[config.mk]
export PLATFORM = asap7
export DESIGN_NAME = blk_col_arb
export DESIGN_NICKNAME = d
export VERILOG_FILES = /design/src/rtl/blk_pkg.sv /design/src/rtl/rr_pick2.sv /design/src/rtl/blk_col_arb.sv
export SDC_FILE = /design/constraint.sdc
export NUM_CORES = 1
export LEC_CHECK = 0
export BUFFER_PORTS_ARGS = -buffer_cell BUFx2_ASAP7_75t_R
export CORE_MARGIN = 1
export CORE_UTILIZATION = 51
export CORNER = WC
export CTS_CLUSTER_SIZE = 16
export DETAILED_ROUTE_END_ITERATION = 6
export PLACE_DENSITY = 0.81
export SLEW_MARGIN = 20
export SYNTH_ARGS = -nofsm -noshare
export SYNTH_HDL_FRONTEND = slang
export SYNTH_SLANG_ARGS = --single-unit
[constraint.sdc]
# times in ps, capacitances in fF
create_clock -name clk -period 500 [get_ports clk]
set_input_delay 75 -clock clk [delete_from_list [all_inputs] [get_ports clk]]
set_output_delay 75 -clock clk [all_outputs]
set_load 5 [all_outputs]
[src/rtl/blk_pkg.sv]
// Shared definitions for the block-column arbiter.
// Contents:
//   BLK_COLS  default columns per 4x4 block.
//   PIX_W     pixel width in bits.
//   COL_W     column width (four pixels).
//   state_e   arbiter state (IDLE: no grant, BUSY: one producer owns the path).
//   rr_winner round-robin winner id from a two-bit request vector and pointer.
package blk_pkg;

  localparam int unsigned BLK_COLS = 4;
  localparam int unsigned PIX_W    = 8;
  localparam int unsigned COL_W    = 4 * PIX_W;

  typedef enum logic {
    IDLE,
    BUSY
  } state_e;

  // The producer named by the pointer wins whenever it is requesting.
  // The result is only meaningful when at least one request bit is set.
  function automatic logic rr_winner(input logic [1:0] req, input logic rr);
    logic w_win;
    w_win = req[rr] ? rr : ~rr;
    return w_win;
  endfunction

endpackage

[src/rtl/rr_pick2.sv]
// Combinational two-way round-robin winner selection.
// Ports:
//   i_req  per-producer request bits.
//   i_rr   round-robin pointer; the producer it names has priority.
//   o_any  at least one request is present.
//   o_win  id of the winning producer (valid when o_any is high).
module rr_pick2
  import blk_pkg::*;
(
  input  logic [1:0] i_req,
  input  logic       i_rr,
  output logic       o_any,
  output logic       o_win
);

  assign o_any = |i_req;
  assign o_win = rr_winner(i_req, i_rr);

endmodule

[src/rtl/blk_col_arb.sv]
// Block-level arbiter sharing one column output path between two producers.
// A granted producer owns the path until BLK_COLS valid columns have passed;
// blocks are never interleaved.
// Ports:
//   clk          rising-edge clock.
//   rst          synchronous active-high reset.
//   req_i        per-producer block request.
//   col0_i       producer 0 column data;  col0_ivalid its valid.
//   col1_i       producer 1 column data;  col1_ivalid its valid.
//   gnt_o        registered one-hot grant, 0 when idle.
//   col_o        registered column from the owner; holds when no column.
//   col_ovalid   col_o carries a fresh owner column.
//   col_osrc     producer id associated with col_o.
//   blk_done_o   high with the last column of a block on col_o.
//   err_o        sticky: a producer without the grant asserted its valid.
module blk_col_arb
  import blk_pkg::*;
#(
  parameter int unsigned BLK_COLS = blk_pkg::BLK_COLS
) (
  input  logic             clk,
  input  logic             rst,
  input  logic [1:0]       req_i,
  input  logic [COL_W-1:0] col0_i,
  input  logic             col0_ivalid,
  input  logic [COL_W-1:0] col1_i,
  input  logic             col1_ivalid,
  output logic [1:0]       gnt_o,
  output logic [COL_W-1:0] col_o,
  output logic             col_ovalid,
  output logic             col_osrc,
  output logic             blk_done_o,
  output logic             err_o
);

  localparam int unsigned    CntW    = (BLK_COLS > 1) ? $clog2(BLK_COLS) : 1;
  localparam logic [CntW-1:0] CntLast = CntW'(BLK_COLS - 1);

  // State registers
  state_e           r_state;
  logic             r_gnt_id;
  logic             r_rr;
  logic [CntW-1:0]  r_cnt;
  logic [1:0]       r_gnt;
  logic [COL_W-1:0] r_col;
  logic             r_ovalid;
  logic             r_osrc;
  logic             r_done;
  logic             r_err;

  // Next-state and decode wires
  state_e           w_state_d;
  logic             w_gnt_id_d;
  logic             w_rr_d;
  logic [CntW-1:0]  w_cnt_d;
  logic [1:0]       w_gnt_d;
  logic             w_any;
  logic             w_win;
  logic             w_other;
  logic             w_busy;
  logic             w_own_valid;
  logic             w_oth_valid;
  logic             w_own_acc;
  logic             w_last;
  logic             w_bad;
  logic [COL_W-1:0] w_own_col;

  rr_pick2 u_pick (
    .i_req (req_i),
    .i_rr  (r_rr),
    .o_any (w_any),
    .o_win (w_win)
  );

  always_comb begin
    w_other     = ~r_gnt_id;
    w_busy      = (r_state == BUSY);
    w_own_valid = r_gnt_id ? col1_ivalid : col0_ivalid;
    w_oth_valid = r_gnt_id ? col0_ivalid : col1_ivalid;
    w_own_col   = r_gnt_id ? col1_i : col0_i;
    w_own_acc   = w_busy & w_own_valid;
    w_last      = w_own_acc & (r_cnt == CntLast);
    // While idle nobody holds the grant, so any valid is out of turn.
    w_bad       = w_busy ? w_oth_valid : (col0_ivalid | col1_ivalid);
  end

  always_comb begin
    w_state_d  = r_state;
    w_gnt_id_d = r_gnt_id;
    w_rr_d     = r_rr;
    w_cnt_d    = r_cnt;
    unique case (r_state)
      IDLE: begin
        if (w_any) begin
          w_state_d  = BUSY;
          w_gnt_id_d = w_win;
        end
      end
      BUSY: begin
        if (w_last) begin
          w_cnt_d = '0;
          w_rr_d  = w_other;
          // The finishing owner never keeps the path; only the other side
          // can take it over without passing through IDLE.
          if (req_i[w_other]) begin
            w_gnt_id_d = w_other;
          end else begin
            w_state_d = IDLE;
          end
        end else if (w_own_acc) begin
          w_cnt_d = r_cnt + CntW'(1);
        end
      end
      default: begin
        w_state_d = IDLE;
      end
    endcase
    w_gnt_d = 2'b00;
    if (w_state_d == BUSY) begin
      w_gnt_d = w_gnt_id_d ? 2'b10 : 2'b01;
    end
  end

  always_ff @(posedge clk) begin
    if (rst) begin
      r_state  <= IDLE;
      r_gnt_id <= 1'b0;
      r_rr     <= 1'b0;
      r_cnt    <= '0;
      r_gnt    <= 2'b00;
      r_col    <= '0;
      r_ovalid <= 1'b0;
      r_osrc   <= 1'b0;
      r_done   <= 1'b0;
      r_err    <= 1'b0;
    end else begin
      r_state  <= w_state_d;
      r_gnt_id <= w_gnt_id_d;
      r_rr     <= w_rr_d;
      r_cnt    <= w_cnt_d;
      r_gnt    <= w_gnt_d;
      if (w_own_acc) begin
        r_col <= w_own_col;
      end
      r_ovalid <= w_own_acc;
      r_osrc   <= r_gnt_id;
      r_done   <= w_last;
      if (w_bad) begin
        r_err <= 1'b1;
      end
    end
  end

  assign gnt_o      = r_gnt;
  assign col_o      = r_col;
  assign col_ovalid = r_ovalid;
  assign col_osrc   = r_osrc;
  assign blk_done_o = r_done;
  assign err_o      = r_err;

endmodule

# Word level (Yosys, flattened, before mapping)
# Cells that the tools add are included.
[word_totals]
regBits = 43
rom_bits = 0
mem_count = 0
mem_bits_rw = 0
out_inout_bits = 38
latch_bits = 0
[op_classes]
addsub = 1
div = 0
n_lt_le_gt_ge = 2
mul = 0
eq_ne = 1
bitwise = 7
shifts = 0
n_reduce_logical = 5
n_mux = 20
[op_table]
columns = ["cell", "n"]
rows = [
  ["$mux W32", 1],
  ["$mux W1", 14],
  ["$mux W2", 3],
  ["$lt A1 B2 Y1 const B", 2],
  ["$not A1 Y1", 4],
  ["$pmux W1 S2", 2],
  ["$reduce_and A2 Y1", 2],
  ["$reduce_or A2 Y1", 2],
  ["$add A2 B1 Y2 const B", 1],
  ["$and A1 B1 Y1", 2],
  ["$eq A2 B2 Y1 const B", 1],
  ["$reduce_bool A2 Y1", 1],
  ["$or A1 B1 Y1", 1],
]

# Logic depth before layout (Yosys ltp)
# Gate-level depths: netlist (run 1).
[depth]
word_depth = 8
mapped_depth = 7

# By module
# Synthesis (run 1) repeated with hierarchy kept, for this count alone.
[unflattened]
cells_unflattened = 308
area_unflattened_um2 = 36.902
[modules_own_cells]
columns = ["module", "n_inst", "cells_each", "area_per_inst_um2"]
rows = [
  ["blk_col_arb", 1, 305, 36.596],
  ["rr_pick2", 1, 3, 0.306],
]

# Worst setup path after synthesis (run 1)
# OpenSTA, ideal clock, no wires.
[synth_path]
kind = "register to register"
start = "register r_gnt_id"
end = "register r_col[26], in the netlist col_o[26]"
path_stages_with_launch = 8
setup_time_ps = 7.9
arrival_time_ps = 362.6
setup_slack_ps = 129.5
path_cell_list = "DFFHQNx1 -> BUFx12f -> BUFx12f -> AND2x2 -> AO21x1 -> OR3x1 -> OA211x2 -> BUFx6f"
[synth_via]
elab_chain_cells = 2
word_cells_on_any_way = 3
cone_classes = "mux (2); bitwise (1)"
[synth_rtl]
columns = ["element", "line_no", "rtl"]
rows = [
  ["start, declared", "blk_col_arb.sv:41", "logic r_gnt_id;"],
  ["start signal, assigned", "blk_col_arb.sv:138", "r_gnt_id <= w_gnt_id_d;"],
  ["$mux W1", "blk_col_arb.sv:78", "w_own_valid = r_gnt_id ? col1_ivalid : col0_ivalid;"],
  ["$and A1 B1 Y1", "blk_col_arb.sv:81", "w_own_acc = w_busy & w_own_valid;"],
  ["end signal, assigned", "blk_col_arb.sv:143", "r_col <= w_own_col;"],
  ["end, declared", "blk_col_arb.sv:45", "logic [COL_W-1:0] r_col;"],
]
# Parallel ways exist; a longest one is shown, timed or not.
# A chain may end at the register's enable or synchronous reset.

# Worst setup path in the final report (run 1)
[layout_path]
start = "register r_gnt_id"
end = "register r_col[21], in the netlist col_o[21]"
# The elaborated chain is that of the path after synthesis.

==> run metrics, run 1 <==
Slew @ Worst Pin=178 ps; status=finished clean; area leader, netlist=DFFHQNx1; vias in the first global route=2715; crit-path max cell delay=140 ps; CP Data Required Time=577 ps; crit-path max FO=34; Syn. warnings=1; hpwl dp=555 µm; PortBufs=107; fin nets=442; CTS resizes=0; final worst-path cycle share=93.4%; Post-CTS Setup Repair Bufs=0; cts hold-fix bufs=0; flops & latches, synth=43; Die ar.=109 µm²; Final Skew=8.98 ps; FMAX=2140 MHz; Post-synth ARST share=0%; Final Hold Viols=0; Worst-Skew Late Latency=81 ps; H-tree depth=2; Period minus WS final=467 ps; layout cell share with drive strength beyond 1=54.2%; Clock Pin Slew Worst Setup and Hold Paths=60 ps; syn avg cell area=0.119 µm²; register area share after synthesis=34.5%; total area of sequential cells=12.6 µm²; ANT cells=0; CORE AREA=67.8 µm²; Synth Cell Area=36.3 µm²; drt wl/cell=1.66 µm; final setup fails=0; Leak=496 nW; startpoint types=flip-flop; setup TNS=0 ps; RSZ-0062 raised after global routing=no; crit path capture type=flip-flop; drt pass-1 iters=2; antenna viol nets, final=0; Max clock buf depth=2; DRC violations left=0; synth top area cells=DFFHQNx1 (35%), OA211x2 (11%), OR3x1 (9.2%); Slew HR=44.2%; Netlist cell types=24; total global-route track usage=8.25%; Die W=10.4 µm; commonest non-fill, non-tap cell in the layout=BUFx2; CTS Sinks=43; Sw Share=29.3%; # rows=30; Hold Startpoint=rst; Synth Flop Type=DFFHQNx1; I/O pin count=108; CTS tree=built; Chip Height=10.4 µm; Logic pwr share=29.8%; Clk pwr share=22.3%; Flop pwr share=47.9%; synthesis-to-layout area growth=13.5%; min-delay worst type=input port to flip-flop; Critical Path AT=544 ps; Max-Cap Viols=0; Starting Density=53.5%; first-pass GRT wire length=1170 µm; area occupied by multi-input gates=15.9 µm²; worst flop-to-flop path startpoint=r_gnt_id; routed wire length=718 µm; gpl congestion=0.519; Initial DRC Count=39; Switch Pwr=55.3 µW; Cells after Synth=305; Congestion Overflow GR=0; Final Slew Violations=0; crit-path cells=NAND2x1 -> OA21x2 -> NOR2x2 -> OA211x2; Pint=133 µW; WS Path Type=flip-flop to flip-flop; Vias/cell=6.26; highest-count cells in the layout ignoring fill and taps=BUFx2 (119), INVx1 (42), DFFHQNx1 (41); largest vdd supply drop=1.22 mV; Clock Tree Root=BUFx2; slowest CP cell=DFFHQNx2; largest net degree at the start of global routing=35; routed via count=2709; share of the synthesized area in the top cell type=34.5%; Fill cells=397; Hold Worst Slack=12.5 ps; Pwr Density=4580 mW/mm²; crit path from=r_gnt_id; CTS buffer count=5; Syn Nets=375
-- state kept, by name, indices dropped and copies added, names as in the netlist --
name / cells
col_o: 32
gnt_o: 2
r_rr: 1
r_gnt_id: 1
col_osrc: 1
col_ovalid: 1
r_state: 1
r_cnt: 2
blk_done_o: 1
err_o: 1
-- final timing paths --
check	slack [ps]	cells after the start	endpoint
hold / removal	13	2	col_osrc
setup / recovery	33	4	col_o[21]
hold reg to reg	99	2	r_rr
setup reg to reg	33	4	col_o[21]
-- Yosys cell counts (all sizes together) (2+ instances only) --
cell / instances
OAI21: 2
OR2: 2
NOR2: 4
OA211: 33
AO21: 34
NAND2: 3
OA21: 3
DFFHQN: 43
OR3: 38
INV: 43
AND3: 2
AND4: 2
AND2: 37
BUF: 54
-- worst max-delay path, delay by kind of cell (launching register included) --
kind | cells | cell delay, ps
AO/OA/AOI/OAI | 2 | 172
AND/OR/NAND/NOR | 2 | 143
flip-flops | 1 | 140
-- final cells by class --
cell class | instances | area share, %
timing repair buffer | 114 | 20.4
tap | 60 | 4.24
multi-input combinational | 165 | 38.6
sequential | 43 | 30.5
clock buffer | 8 | 1.73
inverter | 43 | 4.60
-- routing by layer --
layer  global-route usage (%)  wire, µm  up-vias
M1                          -         -     1109
M2                       16.8       267     1348
M3                       16.7       337      183
M4                       2.73        61       69
M5                       4.11        51        0
M6                          0         0        0
M7                          0         0        -
-- through the flow --
step	std cells	utilization [%]	instance area, µm²	power, mW	setup slack (ps)
after detailed placement	425	59.7	40.5	0.150	49.6
final	433	60.8	41.2	0.189	33.1
after global routing	433	60.8	41.2	0.194	20.1
after CTS	433	60.8	41.2	0.189	36.3
after floorplan	305	-	36.3	0.145	130
after global placement	425	59.7	40.5	0.150	54.4
-- power groups by stage --
stage                     sequential, mW  clock (mW)  combinational, mW
after floorplan                   0.0931           0             0.0520
after global placement            0.0937           0             0.0558
after detailed placement          0.0938           0             0.0564
after CTS                         0.0904      0.0422             0.0565
after global routing              0.0908      0.0442             0.0589
final                             0.0904      0.0420             0.0562
-- logic make-up (layout without fill, tap and decap cells) --
group	after synthesis	after routing	share of synthesized area (%)
buf+inv	97	165	21.7
simple gates	89	89	21.7
compound gates	76	76	22.0
flops	43	43	34.5
(Power assumes the default switching activity.)
==> run 2, diff against run 1 <==
--- a/config.mk
+++ b/config.mk
@@ -15,4 +15,6 @@
 export SLEW_MARGIN = 20
 export SYNTH_ARGS = -nofsm -noshare
 export SYNTH_HDL_FRONTEND = slang
+export SYNTH_HIERARCHICAL = 1
+export SYNTH_MINIMUM_KEEP_SIZE = 0
 export SYNTH_SLANG_ARGS = --single-unit
==> run metrics, run 2 <==
CTS resizes=0 (unchanged); area leader, netlist=DFFHQNx1 (unchanged); Die ar.=110 µm² (was 109 µm²); Clock Pin Slew Worst Setup and Hold Paths=54 ps (was 60 ps); Congestion Overflow GR=0 (unchanged); CP Data Required Time=576 ps (was 577 ps); overall power=191 µW (was 189 µW); synth top area cells=DFFHQNx1 (34%), OA211x2 (11%), BUFx6f (9.1%) (was DFFHQNx1 (35%), OA211x2 (11%), OR3x1 (9.2%)); syn avg cell area=0.120 µm² (was 0.119 µm²); commonest non-fill, non-tap cell in the layout=BUFx2 (unchanged); crit-path max FO=35 (was 34); Slew @ Worst Pin=176 ps (was 178 ps); routed via count=2758 (was 2709); Chip Height=10.5 µm (was 10.4 µm); Compound-Gate Fraction of Synth Area=24.3% (was 22.0%); Critical Path Stages=5 (was 4); most used routing layer=M2 (unchanged); Post-synth ARST share=0% (unchanged); total global-route track usage=8.25% (about the same); post-synthesis simple-gate area fraction=20.3% (was 21.7%); Netlist cell types=24 (unchanged); dpl ws=84.2 ps (was 49.6 ps); # rows=31 (was 30); main combinational cell family by area after synthesis=compound AO/OA/AOI/OAI gates (unchanged); antenna viol nets, final=0 (unchanged); fin worst setup slack=76.6 ps (was 33.1 ps); flops & latches, synth=43 (unchanged); crit-path cells=BUFx2 -> AND2x2 -> AO21x1 -> OR3x1 -> OA211x2 (was NAND2x1 -> OA21x2 -> NOR2x2 -> OA211x2); hpwl dp=547 µm (was 555 µm); Synth Flop Type=DFFHQNx1 (unchanged); Hold Worst Slack=9.91 ps (was 12.5 ps); largest vdd supply drop=1.22 mV (about the same); CTS buffer count=5 (unchanged); fin nets=443 (was 442); Final Hold Viols=0 (unchanged); drt wl/cell=1.66 µm (about the same); crit path capture type=flip-flop (unchanged); Final Cell Area=41.6 µm² (was 41.2 µm²); final setup fails=0 (unchanged); setup TNS=0 ps (unchanged); Max-Cap Viols=0 (unchanged); CTS Sinks=43 (unchanged); Period minus WS final=423 ps (was 467 ps); post-place instance area=41.0 µm² (was 40.5 µm²); vias in the first global route=2693 (was 2715); Final Slew Violations=0 (unchanged); Die W=10.5 µm (was 10.4 µm); Final Skew=9.40 ps (was 8.98 ps); post-synthesis adder-cell area fraction=0% (unchanged); Global Route M4 Usage=3.23% (was 2.73%); PortBufs=107 (unchanged); Pwr Density=4600 mW/mm² (was 4580 mW/mm²); GR Layer Usage M2=17.0% (was 16.8%); M3 usage=16.1% (was 16.7%); FMAX=2360 MHz (was 2140 MHz); Max clock buf depth=2 (unchanged); synthesis-to-layout area growth=12.8% (was 13.5%); Starting Density=52.0% (was 53.5%); Slew HR=44.9% (was 44.2%); min-delay worst type=input port to flip-flop (unchanged); Cells after Synth=308 (was 305); routed wire length=723 µm (was 718 µm); startpoint types=flip-flop (unchanged); CORE AREA=71.0 µm² (was 67.8 µm²); RSZ-0062 raised after global routing=no (unchanged); DRC violations left=0 (unchanged); gpl congestion=0.545 (was 0.519); Initial DRC Count=105 (was 39); Leak=493 nW (was 496 nW); slowest CP cell=DFFHQNx2 (unchanged); crit-path max cell delay=128 ps (was 140 ps); cts hold-fix bufs=0 (unchanged); Vias/cell=6.33 (was 6.26); Worst-Skew Late Latency=81 ps (about the same); Largest delay share family, worst path=flip-flops (was compound AO/OA/AOI/OAI gates); Syn. warnings=33 (was 1); layout cell share with drive strength beyond 1=53.7% (was 54.2%); largest net degree at the start of global routing=36 (was 35); Syn Nets=378 (was 375); H-tree depth=2 (unchanged); status=finished clean (unchanged); Critical Path AT=500 ps (was 544 ps); CTS tree=built (unchanged); first-pass GRT wire length=1180 µm (was 1170 µm); Clock Tree Root=BUFx2 (unchanged); Hold Path Cell Cnt=2 (unchanged); fin cells=436 (was 433); DP Cell Count=428 (was 425); drt pass-1 iters=4 (was 2); Synth Cell Area=36.9 µm² (was 36.3 µm²); register area share after synthesis=34.0% (was 34.5%); final worst-path cycle share=84.7% (was 93.4%); ANT cells=0 (unchanged); WP buf/inv=1 (was 0); highest-count cells in the layout ignoring fill and taps=BUFx2 (120), INVx1 (43), DFFHQNx1 (41) (was BUFx2 (119), INVx1 (42), DFFHQNx1 (41)); Final Util=58.7% (was 60.8%); max reg flops=32 (unchanged); Reg2Reg Depth=5 (was 4); xor-xnor portion of the synthesized cell area=0% (unchanged); WS Path Type=flip-flop to flip-flop (unchanged); I/O pin count=108 (unchanged); Fill cells=422 (was 397); Post-CTS Setup Repair Bufs=0 (unchanged); synth cell count leaders=DFFHQNx1 (43), INVx1 (43), OA211x2 (35) (was DFFHQNx1 (43), INVx1 (42), OR3x1 (38)); share of the synthesized area in the top cell type=34.0% (was 34.5%)
run 2: cell types whose count changed in the layout (fill, tap and decap cells not counted), moves of 2 or more:
| cell | previous run | this run |
|---|---|---|
| OR3x1 | 38 | 34 |
| AND2x2 | 37 | 34 |
| AOI21x1 | 1 | 4 |
| AND2x4 | 0 | 2 |
| AND3x1 | 2 | 4 |
| AND4x1 | 2 | 0 |
| AO21x2 | 0 | 2 |
| OA211x2 | 33 | 35 |
| OA21x2 | 3 | 1 |
| OR2x2 | 2 | 0 |
run 2: area by class of cell:
type                    count  area [µm²]  share of cell area (%)
multi-input cells         166        16.5                    39.5
well taps                  62        1.81                    4.34
inverters                  44        1.95                    4.69
clock buffers               8       0.583                    1.40
flip-flops and latches     43        12.6                    30.2
repair buffers            113        8.25                    19.8
run 2: final timing paths:
check                start        to  slack, ps
setup / recovery  r_gnt_id  col_o[7]         77
setup reg to reg  r_gnt_id  col_o[7]         77
hold reg to reg      err_o     err_o         78
hold / removal         rst     err_o         10
run 2: layer usage:
layer	wire (µm)	share of wire, %	vias to the layer above
M7	0	0	-
M6	0	0	0
M5	56	7.7	0
M4	76	11	73
M3	320	44	211
M2	269	37	1359
M1	-	-	1115
run 2: worst register-to-register path, stage delays in order, from the launching register on:
cell and delay [ps]:
DFFHQNx2 128, BUFx2 92, AND2x2 69, AO21x1 34, OR3x1 44, OA211x2 54
run 2: logic make-up (layout without fill, tap and decap cells):
group	after synthesis	in the layout
buf+inv	99	165
flops	43	43
simple gates	83	83
compound gates	83	83
run 2: power by group:
group,internal [mW],total [mW],switching (mW)
registers,0.0885,0.0914,0.00279
logic,0.0306,0.0633,0.0324
clock network,0.0125,0.0367,0.0242
total,0.132,0.191,0.0594
